--- src/rtl/pipe_ctrl_pkg.sv ---
// -----------------------------------------------------------------------------
// pipe_ctrl_pkg
// Shared definitions for the 3-stage core pipeline controller:
//   NOP_INST     - instruction word a flushed pipe register loads
//   PC_RESET     - reset / flush address
//   pipe_state_e - pipe_ctrl FSM encodings (visible on state_o)
//   hold_src_e   - winning hold source after priority arbitration
//   hold_src()   - irq > ex > bus priority resolver
// -----------------------------------------------------------------------------
package pipe_ctrl_pkg;

  localparam logic [31:0] NOP_INST = 32'h0000_0013;
  localparam logic [31:0] PC_RESET = 32'h0000_0000;

  typedef enum logic [1:0] {
    ST_RUN      = 2'd0,
    ST_REDIRECT = 2'd1,
    ST_FLUSH    = 2'd2,
    ST_SPARE    = 2'd3
  } pipe_state_e;

  typedef enum logic [1:0] {
    HOLD_NONE = 2'd0,
    HOLD_BUS  = 2'd1,
    HOLD_EX   = 2'd2,
    HOLD_IRQ  = 2'd3
  } hold_src_e;

  // Only the highest-priority requester matters; lower ones are masked.
  function automatic hold_src_e hold_src(input logic irq, input logic ex, input logic bus);
    hold_src_e src;
    if (irq) begin
      src = HOLD_IRQ;
    end else if (ex) begin
      src = HOLD_EX;
    end else if (bus) begin
      src = HOLD_BUS;
    end else begin
      src = HOLD_NONE;
    end
    return src;
  endfunction

endpackage

--- src/rtl/gen_pipe_dff.sv ---
// -----------------------------------------------------------------------------
// gen_pipe_dff
// Generic enabled pipeline register with asynchronous active-low reset to a
// parameterised value.
//   clk   in  1  clock
//   rst_  in  1  asynchronous active-low reset (loads RST_VAL)
//   i_en  in  1  load enable
//   i_d   in  W  data in
//   o_q   out W  registered data
// -----------------------------------------------------------------------------
module gen_pipe_dff #(
  parameter int           W       = 32,
  parameter logic [W-1:0] RST_VAL = '0
) (
  input  logic         clk,
  input  logic         rst_,
  input  logic         i_en,
  input  logic [W-1:0] i_d,
  output logic [W-1:0] o_q
);

  logic [W-1:0] r_q;

  always_ff @(posedge clk or negedge rst_) begin
    if (!rst_) begin
      r_q <= RST_VAL;
    end else if (i_en) begin
      r_q <= i_d;
    end
  end

  assign o_q = r_q;

endmodule

--- src/rtl/pipe_ctrl.sv ---
// -----------------------------------------------------------------------------
// pipe_ctrl
// Central pipeline controller for the 3-stage core. Arbitrates hold requests
// (irq > ex > bus), drives hold/flush for pc_reg, if_id and id_ex, and
// sequences branch/jump redirects including deferral across fetch-bus stalls.
//   clk             in   1            core clock
//   rst_            in   1            asynchronous active-low reset
//   jump_req_i      in   1            ex requests a redirect this cycle
//   jump_addr_i     in   ADDR_W       redirect target
//   hold_irq_req_i  in   1            interrupt controller freezes whole pipe
//   hold_ex_req_i   in   1            multi-cycle ex op busy
//   hold_bus_req_i  in   1            instruction fetch not ready
//   hold_pc_o       out  1            pc_reg keeps value
//   hold_if_id_o    out  1            if_id keeps value
//   hold_id_ex_o    out  1            id_ex keeps value
//   flush_if_id_o   out  1            if_id loads NOP/0 (beats hold_if_id_o)
//   flush_id_ex_o   out  1            id_ex loads NOP/0
//   pc_load_o       out  1            pc_reg loads pc_load_addr_o
//   pc_load_addr_o  out  ADDR_W       redirect target
//   state_o         out  2            FSM state (debug)
//   stall_cnt_o     out  STALL_CNT_W  saturating count of hold_pc_o cycles
// All control outputs are combinational from inputs and current state.
// -----------------------------------------------------------------------------
module pipe_ctrl
  import pipe_ctrl_pkg::*;
#(
  parameter int ADDR_W       = 32,
  parameter int FLUSH_CYCLES = 1,
  parameter int STALL_CNT_W  = 16
) (
  input  logic                   clk,
  input  logic                   rst_,
  input  logic                   jump_req_i,
  input  logic [ADDR_W-1:0]      jump_addr_i,
  input  logic                   hold_irq_req_i,
  input  logic                   hold_ex_req_i,
  input  logic                   hold_bus_req_i,
  output logic                   hold_pc_o,
  output logic                   hold_if_id_o,
  output logic                   hold_id_ex_o,
  output logic                   flush_if_id_o,
  output logic                   flush_id_ex_o,
  output logic                   pc_load_o,
  output logic [ADDR_W-1:0]      pc_load_addr_o,
  output logic [1:0]             state_o,
  output logic [STALL_CNT_W-1:0] stall_cnt_o
);

  // Counter preload after a PC load; the load cycle itself is the first
  // flush cycle, so FLUSH only has to cover the remaining ones.
  localparam logic [1:0]  FLUSH_INIT = 2'(FLUSH_CYCLES - 1);
  localparam pipe_state_e LOAD_NEXT  = (FLUSH_CYCLES > 1) ? ST_FLUSH : ST_RUN;

  pipe_state_e            r_state;
  pipe_state_e            w_state_next;
  logic [1:0]             r_flush_cnt;
  logic [1:0]             w_flush_cnt_next;
  logic [STALL_CNT_W-1:0] r_stall_cnt;
  logic [ADDR_W-1:0]      w_pend_addr;
  logic                   w_latch_en;
  hold_src_e              w_src;
  logic                   w_hold_all;
  logic                   w_hold_bus;
  logic                   w_jump_acc;

  assign w_src      = hold_src(hold_irq_req_i, hold_ex_req_i, hold_bus_req_i);
  assign w_hold_all = (w_src == HOLD_IRQ) || (w_src == HOLD_EX);
  assign w_hold_bus = (w_src == HOLD_BUS);
  // An irq/ex freeze drops the jump; ex re-issues it once released.
  assign w_jump_acc = jump_req_i && !w_hold_all;

  // Pending redirect target, captured when a jump meets a fetch-bus stall.
  gen_pipe_dff #(
    .W       (ADDR_W),
    .RST_VAL (ADDR_W'(PC_RESET))
  ) u_pend_addr (
    .clk  (clk),
    .rst_ (rst_),
    .i_en (w_latch_en),
    .i_d  (jump_addr_i),
    .o_q  (w_pend_addr)
  );

  always_ff @(posedge clk or negedge rst_) begin
    if (!rst_) begin
      r_state     <= ST_RUN;
      r_flush_cnt <= 2'd0;
    end else begin
      r_state     <= w_state_next;
      r_flush_cnt <= w_flush_cnt_next;
    end
  end

  always_comb begin
    w_state_next     = r_state;
    w_flush_cnt_next = r_flush_cnt;
    w_latch_en       = 1'b0;
    hold_pc_o        = 1'b0;
    hold_if_id_o     = 1'b0;
    hold_id_ex_o     = 1'b0;
    flush_if_id_o    = 1'b0;
    flush_id_ex_o    = 1'b0;
    pc_load_o        = 1'b0;
    pc_load_addr_o   = '0;

    // Hold arbitration. A bus stall lets ex drain, so id_ex gets a bubble.
    if (w_hold_all) begin
      hold_pc_o    = 1'b1;
      hold_if_id_o = 1'b1;
      hold_id_ex_o = 1'b1;
    end else if (w_hold_bus) begin
      hold_pc_o     = 1'b1;
      hold_if_id_o  = 1'b1;
      flush_id_ex_o = 1'b1;
    end

    case (r_state)
      ST_RUN: begin
        pc_load_addr_o = jump_addr_i;
      end
      ST_REDIRECT: begin
        pc_load_addr_o = w_pend_addr;
        flush_if_id_o  = 1'b1;
        if (!w_hold_all && !w_hold_bus) begin
          pc_load_o        = 1'b1;
          flush_id_ex_o    = 1'b1;
          w_state_next     = LOAD_NEXT;
          w_flush_cnt_next = FLUSH_INIT;
        end
      end
      ST_FLUSH: begin
        flush_if_id_o = 1'b1;
        // Counter frozen while any hold keeps the front end still.
        if (!w_hold_all && !w_hold_bus) begin
          if (r_flush_cnt <= 2'd1) begin
            w_state_next     = ST_RUN;
            w_flush_cnt_next = 2'd0;
          end else begin
            w_flush_cnt_next = r_flush_cnt - 2'd1;
          end
        end
      end
      default: begin
        w_state_next = ST_RUN;
      end
    endcase

    // An accepted jump restarts the redirect sequence from any state.
    if (w_jump_acc) begin
      if (w_hold_bus) begin
        w_latch_en    = 1'b1;
        flush_if_id_o = 1'b1;
        flush_id_ex_o = 1'b1;
        pc_load_o     = 1'b0;
        w_state_next  = ST_REDIRECT;
      end else begin
        pc_load_o        = 1'b1;
        pc_load_addr_o   = jump_addr_i;
        flush_if_id_o    = 1'b1;
        flush_id_ex_o    = 1'b1;
        w_state_next     = LOAD_NEXT;
        w_flush_cnt_next = FLUSH_INIT;
      end
    end

    // In reset the pipe registers are kept flushed and nothing moves the PC.
    if (!rst_) begin
      hold_pc_o      = 1'b0;
      hold_if_id_o   = 1'b0;
      hold_id_ex_o   = 1'b0;
      flush_if_id_o  = 1'b1;
      flush_id_ex_o  = 1'b1;
      pc_load_o      = 1'b0;
      pc_load_addr_o = '0;
      w_latch_en     = 1'b0;
    end
  end

  always_ff @(posedge clk or negedge rst_) begin
    if (!rst_) begin
      r_stall_cnt <= '0;
    end else if (hold_pc_o && !(&r_stall_cnt)) begin
      r_stall_cnt <= r_stall_cnt + 1'b1;
    end
  end

  assign state_o     = r_state;
  assign stall_cnt_o = r_stall_cnt;

endmodule

--- config.mk ---
export PLATFORM = asap7
export DESIGN_NAME = pipe_ctrl
export DESIGN_NICKNAME = d
export VERILOG_FILES = /design/src/rtl/pipe_ctrl_pkg.sv /design/src/rtl/gen_pipe_dff.sv /design/src/rtl/pipe_ctrl.sv
export SDC_FILE = /design/constraint.sdc
export NUM_CORES = 1
export LEC_CHECK = 0
export BUFFER_PORTS_ARGS = -buffer_cell BUFx2_ASAP7_75t_R
export CAP_MARGIN = 25
export CORE_MARGIN = 1.5
export CORE_UTILIZATION = 46
export CORNER = TC
export DETAILED_ROUTE_END_ITERATION = 12
export MAX_ROUTING_LAYER = M5
export PLACE_DENSITY = 0.77
export SLEW_MARGIN = 10
export SYNTH_ARGS = -nofsm -noshare
export SYNTH_HDL_FRONTEND = slang
export SYNTH_HIERARCHICAL = 1
export SYNTH_MINIMUM_KEEP_SIZE = 0
export SYNTH_SLANG_ARGS = --single-unit
--- constraint.sdc ---
# times in ps, capacitances in fF
create_clock -name clk -period 890 [get_ports clk]
set_clock_uncertainty 5 [all_clocks]
set_input_delay 89 -clock clk [delete_from_list [all_inputs] [get_ports clk]]
set_output_delay 89 -clock clk [all_outputs]
set_load 5 [all_outputs]
==> impl_metrics.yaml, run 1 <==
sta:
  grt_setup_unrepaired: "false"
  finalHoldViolCount: 0
  final_max_slew_viol_count: 0
  setup_slack_ps: 435
  whs_ps: 18.0
  max_slew_margin_pct: 33.1
  period_share_pct: 51.1
  worstMarginPinSlew_ps: 214
  finalCriticalPeriod_ps: 455
  setup_tns_ps: 0
  max_freq_mhz: 2200
  setup_violations: 0
finish:
  antenna_cells: 0
  drive_above_1_share_pct: 53.6
  nNetsFinal: 507
  area_delta_synth_final_pct: 21.7
  stdcell_count: 542
  fillCellCount: 548
route:
  post_drt_wl_per_cell_um: 1.65
  via_count: 3159
  drtIter0Drc: 60
  drc: 0
  routed_wl_um: 894
  first_pass_iters: 2
  postRouteAntennaNets: 0
  vias_per_cell: 5.83
synthesis:
  avgSynthCellArea_um2: 0.132
  syn_inst: 340
  netlist_area_um2: 44.8
  ys_seq_area_share_pct: 41.4
  yosys_warnings: 33
  synthArstFlopShare_pct: 100
  synth-seq-cells: 49
  synth.area.top_cells: "DFFASRHQNx1 41%, AND2x2 13%, OA21x2 7.7%, NOR2x1 6.8%, AO21x2 6.4%"
  ys.flop_type: "DFFASRHQNx1"
  ys_types: 29
  yosys.area.top_type: "DFFASRHQNx1"
  synth_top_area_share_pct: 41.4
placed_design:
  hpwl_um: 682
  dp_slack_ps: 432
  placed_cells: 534
  numPortBuffers: 92
  gp_congestion: 0.582
grt:
  gr-total-overflow: 0
  grt_pass1_wl_mm: 1.47
  grt_usage_pct: 8.72
  grt_pass1_vias: 3170
  grt_max_degree: 77
cts:
  numCtsBuffers: 5
  clkTransAtPathRegs_ps: 45
  clk_latency_ps: 58
  ctsHoldBuffers: 0
  cts_tree: "done"
  cts_setup_buffers: 0
  cts.sinks: 49
  htreeDepth: 2
  ctsResizeCount: 0
  clockRootBuffer: "BUFx2"
  clk_path_buf_depth: 2
power:
  ir_drop_mv: 1.35
  total_leakage_power_nw: 37.7
  powerDensity_nw_per_um2: 4640
  fin_total_pwr_w: 0.000253
critical_path:
  critPathLaunchType: "input port"
  cp.arrival_ps: 361
  cp_cell_sequence: "BUFx2 > NOR2x1 > NAND2x1 > OAI21x1 > AND2x2 > OA21x2 > BUFx2"
  crit_fanout: 32
  path_common_cell: "BUFx2"
  critPathCaptureType: "output pin"
  critPathKind: "in2out"
  max_stage_delay_ps: 97
  cp_slowest_cell: "OAI21x1"
  cp.required_ps: 796
floorplan:
  rows: 36
  start_util_pct: 46.9
  fp.dieH_um: 12.9
  core_um2: 95.5
  die_x_um: 12.9
  io_pins: 94
  dieArea_um2: 166
outcome:
  status: "complete, no violations"
run:
  max_cap_viol_count: 0
min_path:
  hold_class: "in2async"
path summary, 6_finish.rpt:
| check | end | slack, ps | from | cells after the start |
|---|---|---|---|---|
| max reg2reg | stall_cnt_o[15]$_DFFE_PN0P_ | 567 | stall_cnt_o[0]$_DFFE_PN0P_ | 5 |
| max | pc_load_addr_o[15] | 435 | hold_ex_req_i | 7 |
| min in group clk | u_pend_addr/o_q[24]$_DFFE_PN0P_ | 41 | jump_addr_i[24] | 2 |
| min reg2reg | stall_cnt_o[15]$_DFFE_PN0P_ | 54 | stall_cnt_o[15]$_DFFE_PN0P_ | 1 |
| min | stall_cnt_o[4]$_DFFE_PN0P_ | 18 | rst_ | 1 |
| max in group asynchronous | u_pend_addr/o_q[26]$_DFFE_PN0P_ | 725 | rst_ | 2 |
cells in the final DEF (no fill, tap or decap):
| master | synthesis | layout |
|---|---|---|
| OR3x1 | 5 | 5 |
| XNOR2x2 | 8 | 8 |
| NOR3x1 | 4 | 4 |
| AND5x1 | 1 | 1 |
| OR4x2 | 4 | 4 |
| BUFx2 | 12 | 97 |
| OA211x2 | 1 | 1 |
| AO21x1 | 5 | 5 |
| AND4x1 | 1 | 1 |
| TIEHIx1 | 2 | 49 |
| OR5x1 | 1 | 1 |
| NOR3x2 | 1 | 1 |
| DFFASRHQNx1 | 49 | 49 |
| AO21x2 | 28 | 28 |
| OR2x2 | 3 | 3 |
| OAI21x1 | 5 | 5 |
| INVx2 | 1 | 1 |
| AOI21x1 | 4 | 4 |
| OA21x2 | 34 | 34 |
| BUFx3 | 3 | 3 |
| OR4x1 | 5 | 5 |
| NOR2x1 | 35 | 35 |
| INVx1 | 50 | 50 |
| OR5x2 | 1 | 1 |
| BUFx10 | 0 | 1 |
| BUFx8 | 0 | 2 |
| NAND2x1 | 3 | 3 |
| TIELOx1 | 1 | 1 |
| AND2x2 | 68 | 68 |
area by class of cell:
| cell class | instances | area [um2] | area share (%) |
|---|---|---|---|
| inverter | 51 | 2.25 | 4.12 |
| multi-input combinational | 217 | 21.6 | 39.5 |
| timing repair buffer | 95 | 6.97 | 12.8 |
| clock buffer | 8 | 0.919 | 1.68 |
| tie | 50 | 2.19 | 4.01 |
| tap | 72 | 2.10 | 3.85 |
| sequential | 49 | 18.6 | 34.0 |
kinds of logic after synthesis:
| kind of cell | Yosys count | share of synthesized area, % |
|---|---|---|
| xor+xnor | 8 | 2.86 |
| simple gates | 132 | 27.5 |
| other cells | 3 | 0.293 |
| compound gates | 77 | 17.7 |
| flops | 49 | 41.4 |
| buf+inv | 71 | 10.2 |
sequential cells by signal, summed over array words and instances (netlist names):
signal and cells:
state_o 1, u_pend_addr/o_q 32, stall_cnt_o 16
critical path: cells and delay by family:
kind	cells	cell delay (ps)
AO/OA/AOI/OAI	2	119
AND/OR/NAND/NOR	3	96
buffers and inverters	2	50
synth_stat cells, types with 2 or more instances:
library cell and instances:
DFFASRHQNx1 49, OR4x2 4, AND2x2 68, TIEHIx1 2
BUFx2 12, BUFx12f 4, AO21x2 28, OA21x2 34
NOR3x1 4, NAND2x1 3, OR2x2 3, OAI21x1 5
BUFx3 3, OR4x1 5, AOI21x1 4, NOR2x1 35
AO21x1 5, XNOR2x2 8, INVx1 50, OR3x1 5
through the flow:
step	util (%)	instance area, um2
final	57.1	54.6
after global routing	57.1	54.6
after CTS	57.1	54.6
after detailed placement	56.2	53.6
after global placement	56.2	53.6
after floorplan	-	46.9
layer usage:
metal  share of wire, %  global-route usage (%)  wire [um]
M4                  8.9                    3.15         80
M2                   37                    13.8        334
M7                    0                       -          0
M6                    0                       -          0
M5                  5.9                    2.43         53
M3                   48                    13.4        425
power by group:
group | internal [W] | switching [W]
clock | 0.0000180 | 0.0000202
combinational | 0.0000563 | 0.0000590
sequential | 0.0000822 | 0.0000176
(Power assumes the default switching activity.)
==> run 2, diff against run 1 <==
ABC_AREA = 1   (was unset)
PLACE_DENSITY = 0.76   (was 0.77)
clock period = 470 ps   (was 890 ps; I/O delays follow)
==> run 2 against run 1 <==
Against the previous run:
- worst setup slack lost 380 ps
- routed wire length grew 3.6%
- synthesized cell count grew 13%
- first-iteration DRC count shrank 25%
- core utilization grew 0.78 points
- power grew 73%
- worst hold slack lost 12 ps
- sequential cell count is the same
- critical path depth shrank 1
- die area grew 8.5%
- critical endpoint is now pc_load_addr_o[5]
==> impl_metrics.yaml, run 2 <==
outcome:
  status: "complete, no violations"
critical_path:
  crit_fanout: 45
  cp.required_ps: 418
  cp.arrival_ps: 361
  critPathLaunchType: "flop"
  critPathKind: "reg2out"
  critPathCaptureType: "output pin"
grt:
  grt_pass1_wl_mm: 1.54
  grt_pass1_vias: 3378
  grt_usage_pct: 8.35
  grt_max_degree: 65
  gr-total-overflow: 0
finish:
  area_delta_synth_final_pct: 23.6
  antenna_cells: 0
  layout.cells.most_common_list: "131 x BUFx2, 83 x INVx1, 49 x NAND2x1, 49 x DFFASRHQNx1, 49 x TIEHIx1"
  post-route-util_pct: 57.9
  drive_above_1_share_pct: 37.5
  nNetsFinal: 584
  final_common_cell: "BUFx2"
  largest_reg_flops: 32
cts:
  clk_path_buf_depth: 2
  htreeDepth: 2
  cts_setup_buffers: 0
  cts_tree: "done"
  numCtsBuffers: 5
  clk_latency_ps: 57
  clockRootBuffer: "BUFx2"
  cts.sinks: 49
  clkTransAtPathRegs_ps: 43
floorplan:
  rows: 38
  io_pins: 94
  core_um2: 106
  die_x_um: 13.4
  start_util_pct: 46.8
  dieArea_um2: 180
  fp.dieH_um: 13.4
synthesis:
  syn_inst: 383
  synth_compound_area_share_pct: 25.9
  synthTopCellsByCount: "83 x INVx1, 49 x DFFASRHQNx1, 49 x NAND2x1"
  synth.area.top_cells: "DFFASRHQNx1 37%, OAI21x1 11%, NAND2x1 8.6%, AOI21x1 8.0%, INVx1 7.3%"
  synth-seq-cells: 49
  yosys.area_share.adder_pct: 0
  netlist_area_um2: 49.8
  avgSynthCellArea_um2: 0.130
  ys.flop_type: "DFFASRHQNx1"
  synthSimpleGateAreaFrac_pct: 17.7
  synth.most_common_cell: "INVx1"
  ys_seq_area_share_pct: 37.3
  ys_types: 28
  yosys_warnings: 33
  synthArstFlopShare_pct: 100
  synthXorXnorAreaFrac_pct: 4.83
  synth_comb_area_leader: "compound AO/OA/AOI/OAI gates"
  synth_top_area_share_pct: 37.3
  yosys.area.top_type: "DFFASRHQNx1"
placed_design:
  numPortBuffers: 92
  gp_congestion: 0.546
  hpwl_um: 718
power:
  p_sw_w: 0.000190
  total_leakage_power_nw: 41.8
  power.internal_w: 0.000248
  p_seq_share_pct: 39.9
  p_sw_share_pct: 43.4
  ir_drop_mv: 2.25
  powerDensity_nw_per_um2: 7110
  clockPowerShare_pct: 13.1
  fin_total_pwr_w: 0.000438
  p_comb_share_pct: 47.1
sta:
  max_slew_margin_pct: 44.7
  period_share_pct: 87.8
  finalHoldViolCount: 0
  max_freq_mhz: 2420
  grt_setup_unrepaired: "false"
  finalCriticalPeriod_ps: 413
  setup_tns_ps: 0
  final_max_slew_viol_count: 0
  worstMarginPinSlew_ps: 177
  setup_violations: 0
route:
  drc: 0
  vias_per_cell: 5.72
  via_count: 3555
  routed_wl_um: 926
  drtIter0Drc: 45
  post_drt_wl_per_cell_um: 1.49
  first_pass_iters: 2
  postRouteAntennaNets: 0
min_path:
  hold_class: "in2reg"
run:
  max_cap_viol_count: 0
-- run 2: path summary, 6_finish.rpt --
| path | start | endpoint | slack (ps) | cells past startpoint |
|---|---|---|---|---|
| setup / recovery | state_o[0]$_DFFE_PN0P_ | pc_load_addr_o[5] | 57 | 6 |
| max in group asynchronous | rst_ | stall_cnt_o[14]$_DFFE_PN0P_ | 365 | 3 |
| hold reg to reg | u_pend_addr/o_q[5]$_DFFE_PN0P_ | u_pend_addr/o_q[5]$_DFFE_PN0P_ | 48 | 1 |
| min in group asynchronous | rst_ | u_pend_addr/o_q[18]$_DFFE_PN0P_ | 6 | 2 |
| setup reg to reg | stall_cnt_o[3]$_DFFE_PN0P_ | stall_cnt_o[4]$_DFFE_PN0P_ | 187 | 7 |
| hold / removal | jump_req_i | state_o[0]$_DFFE_PN0P_ | 6 | 3 |
-- run 2: worst max-delay path: stages (launching register included) --
cell,delay (ps)
DFFASRHQNx1,73
INVx1,29
OA21x2,63
BUFx10,53
AOI21x1,16
OA21x2,24
BUFx2,27
-- run 2: layout make-up --
type                       instances  area, um2
timing repair buffer             130       9.84
tap                               76       2.22
inverter                          89       4.01
clock buffer                       7      0.612
multi-input combinational        221       24.1
sequential                        49       18.6
fill                             581       44.8
tie                               50       2.19
-- run 2: layer usage --
metal	vias to the layer above	GRT usage, %	wire [um]
M2	1916	14.9	387
M4	42	2.10	71
M7	-	-	0
M1	1433	-	-
M3	164	12.2	424
M6	0	-	0
M5	0	2.18	43
-- run 2: power by group through the flow --
stage	clock, W	combinational [W]	sequential [W]
final	0.0000572	0.000206	0.000175
after CTS	0.0000597	0.000208	0.000175
after global placement	0	0.000201	0.000178
after detailed placement	0	0.000203	0.000179
after global routing	0.0000624	0.000218	0.000177
after floorplan	0	0.000169	0.000175
-- run 2: what timing repair did --
item	in CTS	in global routing
resized for setup	0	0
endpoints found under the hold margin	52	0
hold buffers	33	0
-- run 2: logic make-up (layout without fill, tap and decap cells) --
kind of cell | after synthesis | in the layout
simple gates | 91 | 91
flops | 49 | 49
xor+xnor | 15 | 15
other cells | 3 | 50
buf+inv | 110 | 226
compound gates | 115 | 115
-- run 2: per-stage QoR --
stage,worst slack (ps),instances,hold WS (ps),instance area (um2)
finish,57.3,622,6.10,61.6
global route,40.3,622,3.46,61.6
CTS,59.8,621,4.28,61.4
detailed placement,106,581,51.3,58.4
global placement,113,581,50.7,58.4
floorplan,190,430,20.8,51.9
==> run 3, diff against run 2 <==
PLACE_DENSITY = unset   (was 0.76)
PLACE_DENSITY_LB_ADDON = 0.05   (was unset)
==> run 3 against run 2 <==
Against the previous run:
- core utilization barely moved
- count of clock-buffer cells in the layout fell by 1
- maximum frequency rose by 3.3%
- critical path depth did not move
- power fell by 0.19%
- worst hold slack got worse by 0.16 ps
- global-route usage rose by 0.17 points
- clock power barely moved
- sequential share of layout area barely moved
- die area did not move
- final cell count rose by 0.48%
- critical path type unchanged
- largest power group unchanged
==> impl_metrics.yaml, run 3 (synthesis results as in run 2) <==
finish:
  drive_above_1_share_pct: 37.9
  multi_input_area_um2: 24.1
  antenna_cells: 0
  final_common_cell: "BUFx2"
  nNetsFinal: 586
  regArea_um2: 18.6
  post-route-util_pct: 57.9
  fillCellCount: 656
  layout.cells.most_common_list: "132 x BUFx2, 83 x INVx1, 49 x NAND2x1, 49 x DFFASRHQNx1, 49 x TIEHIx1"
  area_delta_synth_final_pct: 23.6
  largest_reg_flops: 32
sta:
  setup_violations: 0
  grt_setup_unrepaired: "false"
  finalHoldViolCount: 0
  worstMarginPinSlew_ps: 157
  period_share_pct: 85.0
  max_slew_margin_pct: 51.0
  setup_tns_ps: 0
  final_max_slew_viol_count: 0
  finalCriticalPeriod_ps: 400
  max_freq_mhz: 2500
grt:
  grt_max_degree: 59
  grt_use_m2_pct: 14.2
  grt_use_m3_pct: 13.0
  grt_pass1_vias: 3426
  grt_usage_pct: 8.52
  grt_pass1_wl_mm: 1.57
  grt_use_m4_pct: 2.30
  gr-total-overflow: 0
  busiest_layer: "M2"
route:
  via_count: 3462
  vias_per_cell: 5.54
  drc: 0
  post_drt_wl_per_cell_um: 1.47
  postRouteAntennaNets: 0
  routed_wl_um: 917
  first_pass_iters: 3
  drtIter0Drc: 85
placed_design:
  gp_congestion: 0.555
  hpwl_um: 726
  numPortBuffers: 92
critical_path:
  cp_cell_sequence: "INVx1 > OA21x2 > BUFx6f > AOI21x1 > OA21x2 > BUFx2"
  path_common_cell: "OA21x2"
  path_buf_inv: 3
  critPathLaunchType: "flop"
  crit_family: "buffers and inverters"
  critPathKind: "reg2out"
  critPathCaptureType: "output pin"
  cp.required_ps: 418
  max_stage_delay_ps: 74
  cp_slowest_cell: "DFFASRHQNx1"
  cp.arrival_ps: 348
  crit_fanout: 37
power:
  ir_drop_mv: 2.19
  total_leakage_power_nw: 41.7
  powerDensity_nw_per_um2: 7100
floorplan:
  io_pins: 94
  die_x_um: 13.4
  core_um2: 106
  rows: 38
  fp.dieH_um: 13.4
  dieArea_um2: 180
  start_util_pct: 46.8
cts:
  clkTransAtPathRegs_ps: 46
  clk_path_buf_depth: 2
  clk_latency_ps: 59
  htreeDepth: 2
  ctsResizeCount: 0
  clockRootBuffer: "BUFx2"
  cts_setup_buffers: 0
  cts_tree: "done"
  cts.sinks: 49
  numCtsBuffers: 5
outcome:
  status: "complete, no violations"
run:
  max_cap_viol_count: 0
min_path:
  hold_class: "in2reg"
## run 3: cell count changes in the layout (fill, tap and decap cells not counted), sizes merged
cell,previous run,this run
INV,89,91
BUF,137,138
## run 3: per-layer routing
| layer | wire length, um | vias up |
|---|---|---|
| M7 | 0 | - |
| M6 | 0 | 0 |
| M5 | 48 | 0 |
| M4 | 62 | 52 |
| M3 | 439 | 131 |
| M2 | 365 | 1841 |
| M1 | - | 1438 |
## run 3: area by class of cell
cell class | count | share of cell area, %
tie | 50 | 3.55
clock inverter | 2 | 0.284
timing repair buffer | 132 | 16.0
clock buffer | 6 | 0.710
inverter | 89 | 6.51
tap | 76 | 3.60
sequential | 49 | 30.2
multi-input combinational | 221 | 39.2
## run 3: per-stage QoR
stage / hold WS (ps) / power, W / worst slack [ps] / area, um2 / instances
floorplan: 20.8 / 0.000344 / 190 / 51.9 / 430
global placement: 42.1 / 0.000380 / 123 / 58.5 / 583
detailed placement: 42.0 / 0.000382 / 119 / 58.5 / 583
CTS: 3.04 / 0.000442 / 67.3 / 61.6 / 625
global route: 1.02 / 0.000457 / 49.6 / 61.6 / 625
finish: 5.94 / 0.000437 / 70.4 / 61.6 / 625
## run 3: what timing repair did
action                                  4_1_cts  5_1_grt
hold buffers                                 34        0
endpoints found under the setup margin        0        0
endpoints found under the hold margin        35        0
## run 3: final timing paths
| path | slack (ps) | end | from | depth (start not counted) |
|---|---|---|---|---|
| worst max register to register | 144 | stall_cnt_o[14]$_DFFE_PN0P_ | stall_cnt_o[3]$_DFFE_PN0P_ | 6 |
| worst min register to register | 48 | u_pend_addr/o_q[18]$_DFFE_PN0P_ | u_pend_addr/o_q[18]$_DFFE_PN0P_ | 1 |
| max in group asynchronous | 401 | u_pend_addr/o_q[27]$_DFFE_PN0P_ | rst_ | 3 |
| worst max-delay path | 70 | pc_load_addr_o[7] | state_o[0]$_DFFE_PN0P_ | 6 |
| worst min-delay path | 6 | state_o[0]$_DFFE_PN0P_ | jump_req_i | 3 |
| min in group asynchronous | 9 | u_pend_addr/o_q[7]$_DFFE_PN0P_ | rst_ | 3 |
## run 3: report_power, final
group	internal (W)	switching [W]	total, W
Clock	0.0000151	0.0000422	0.0000573
Combinational	0.0000834	0.000122	0.000205
Sequential	0.000144	0.0000306	0.000175
Total	0.000243	0.000195	0.000437
## run 3: worst register-to-register path: stages (launching register included)
cell         delay, ps
DFFASRHQNx1         88
NOR2x1              27
NAND2x2             25
NOR2x2              23
AOI21x1             77
INVx4               40
OAI21x1             22
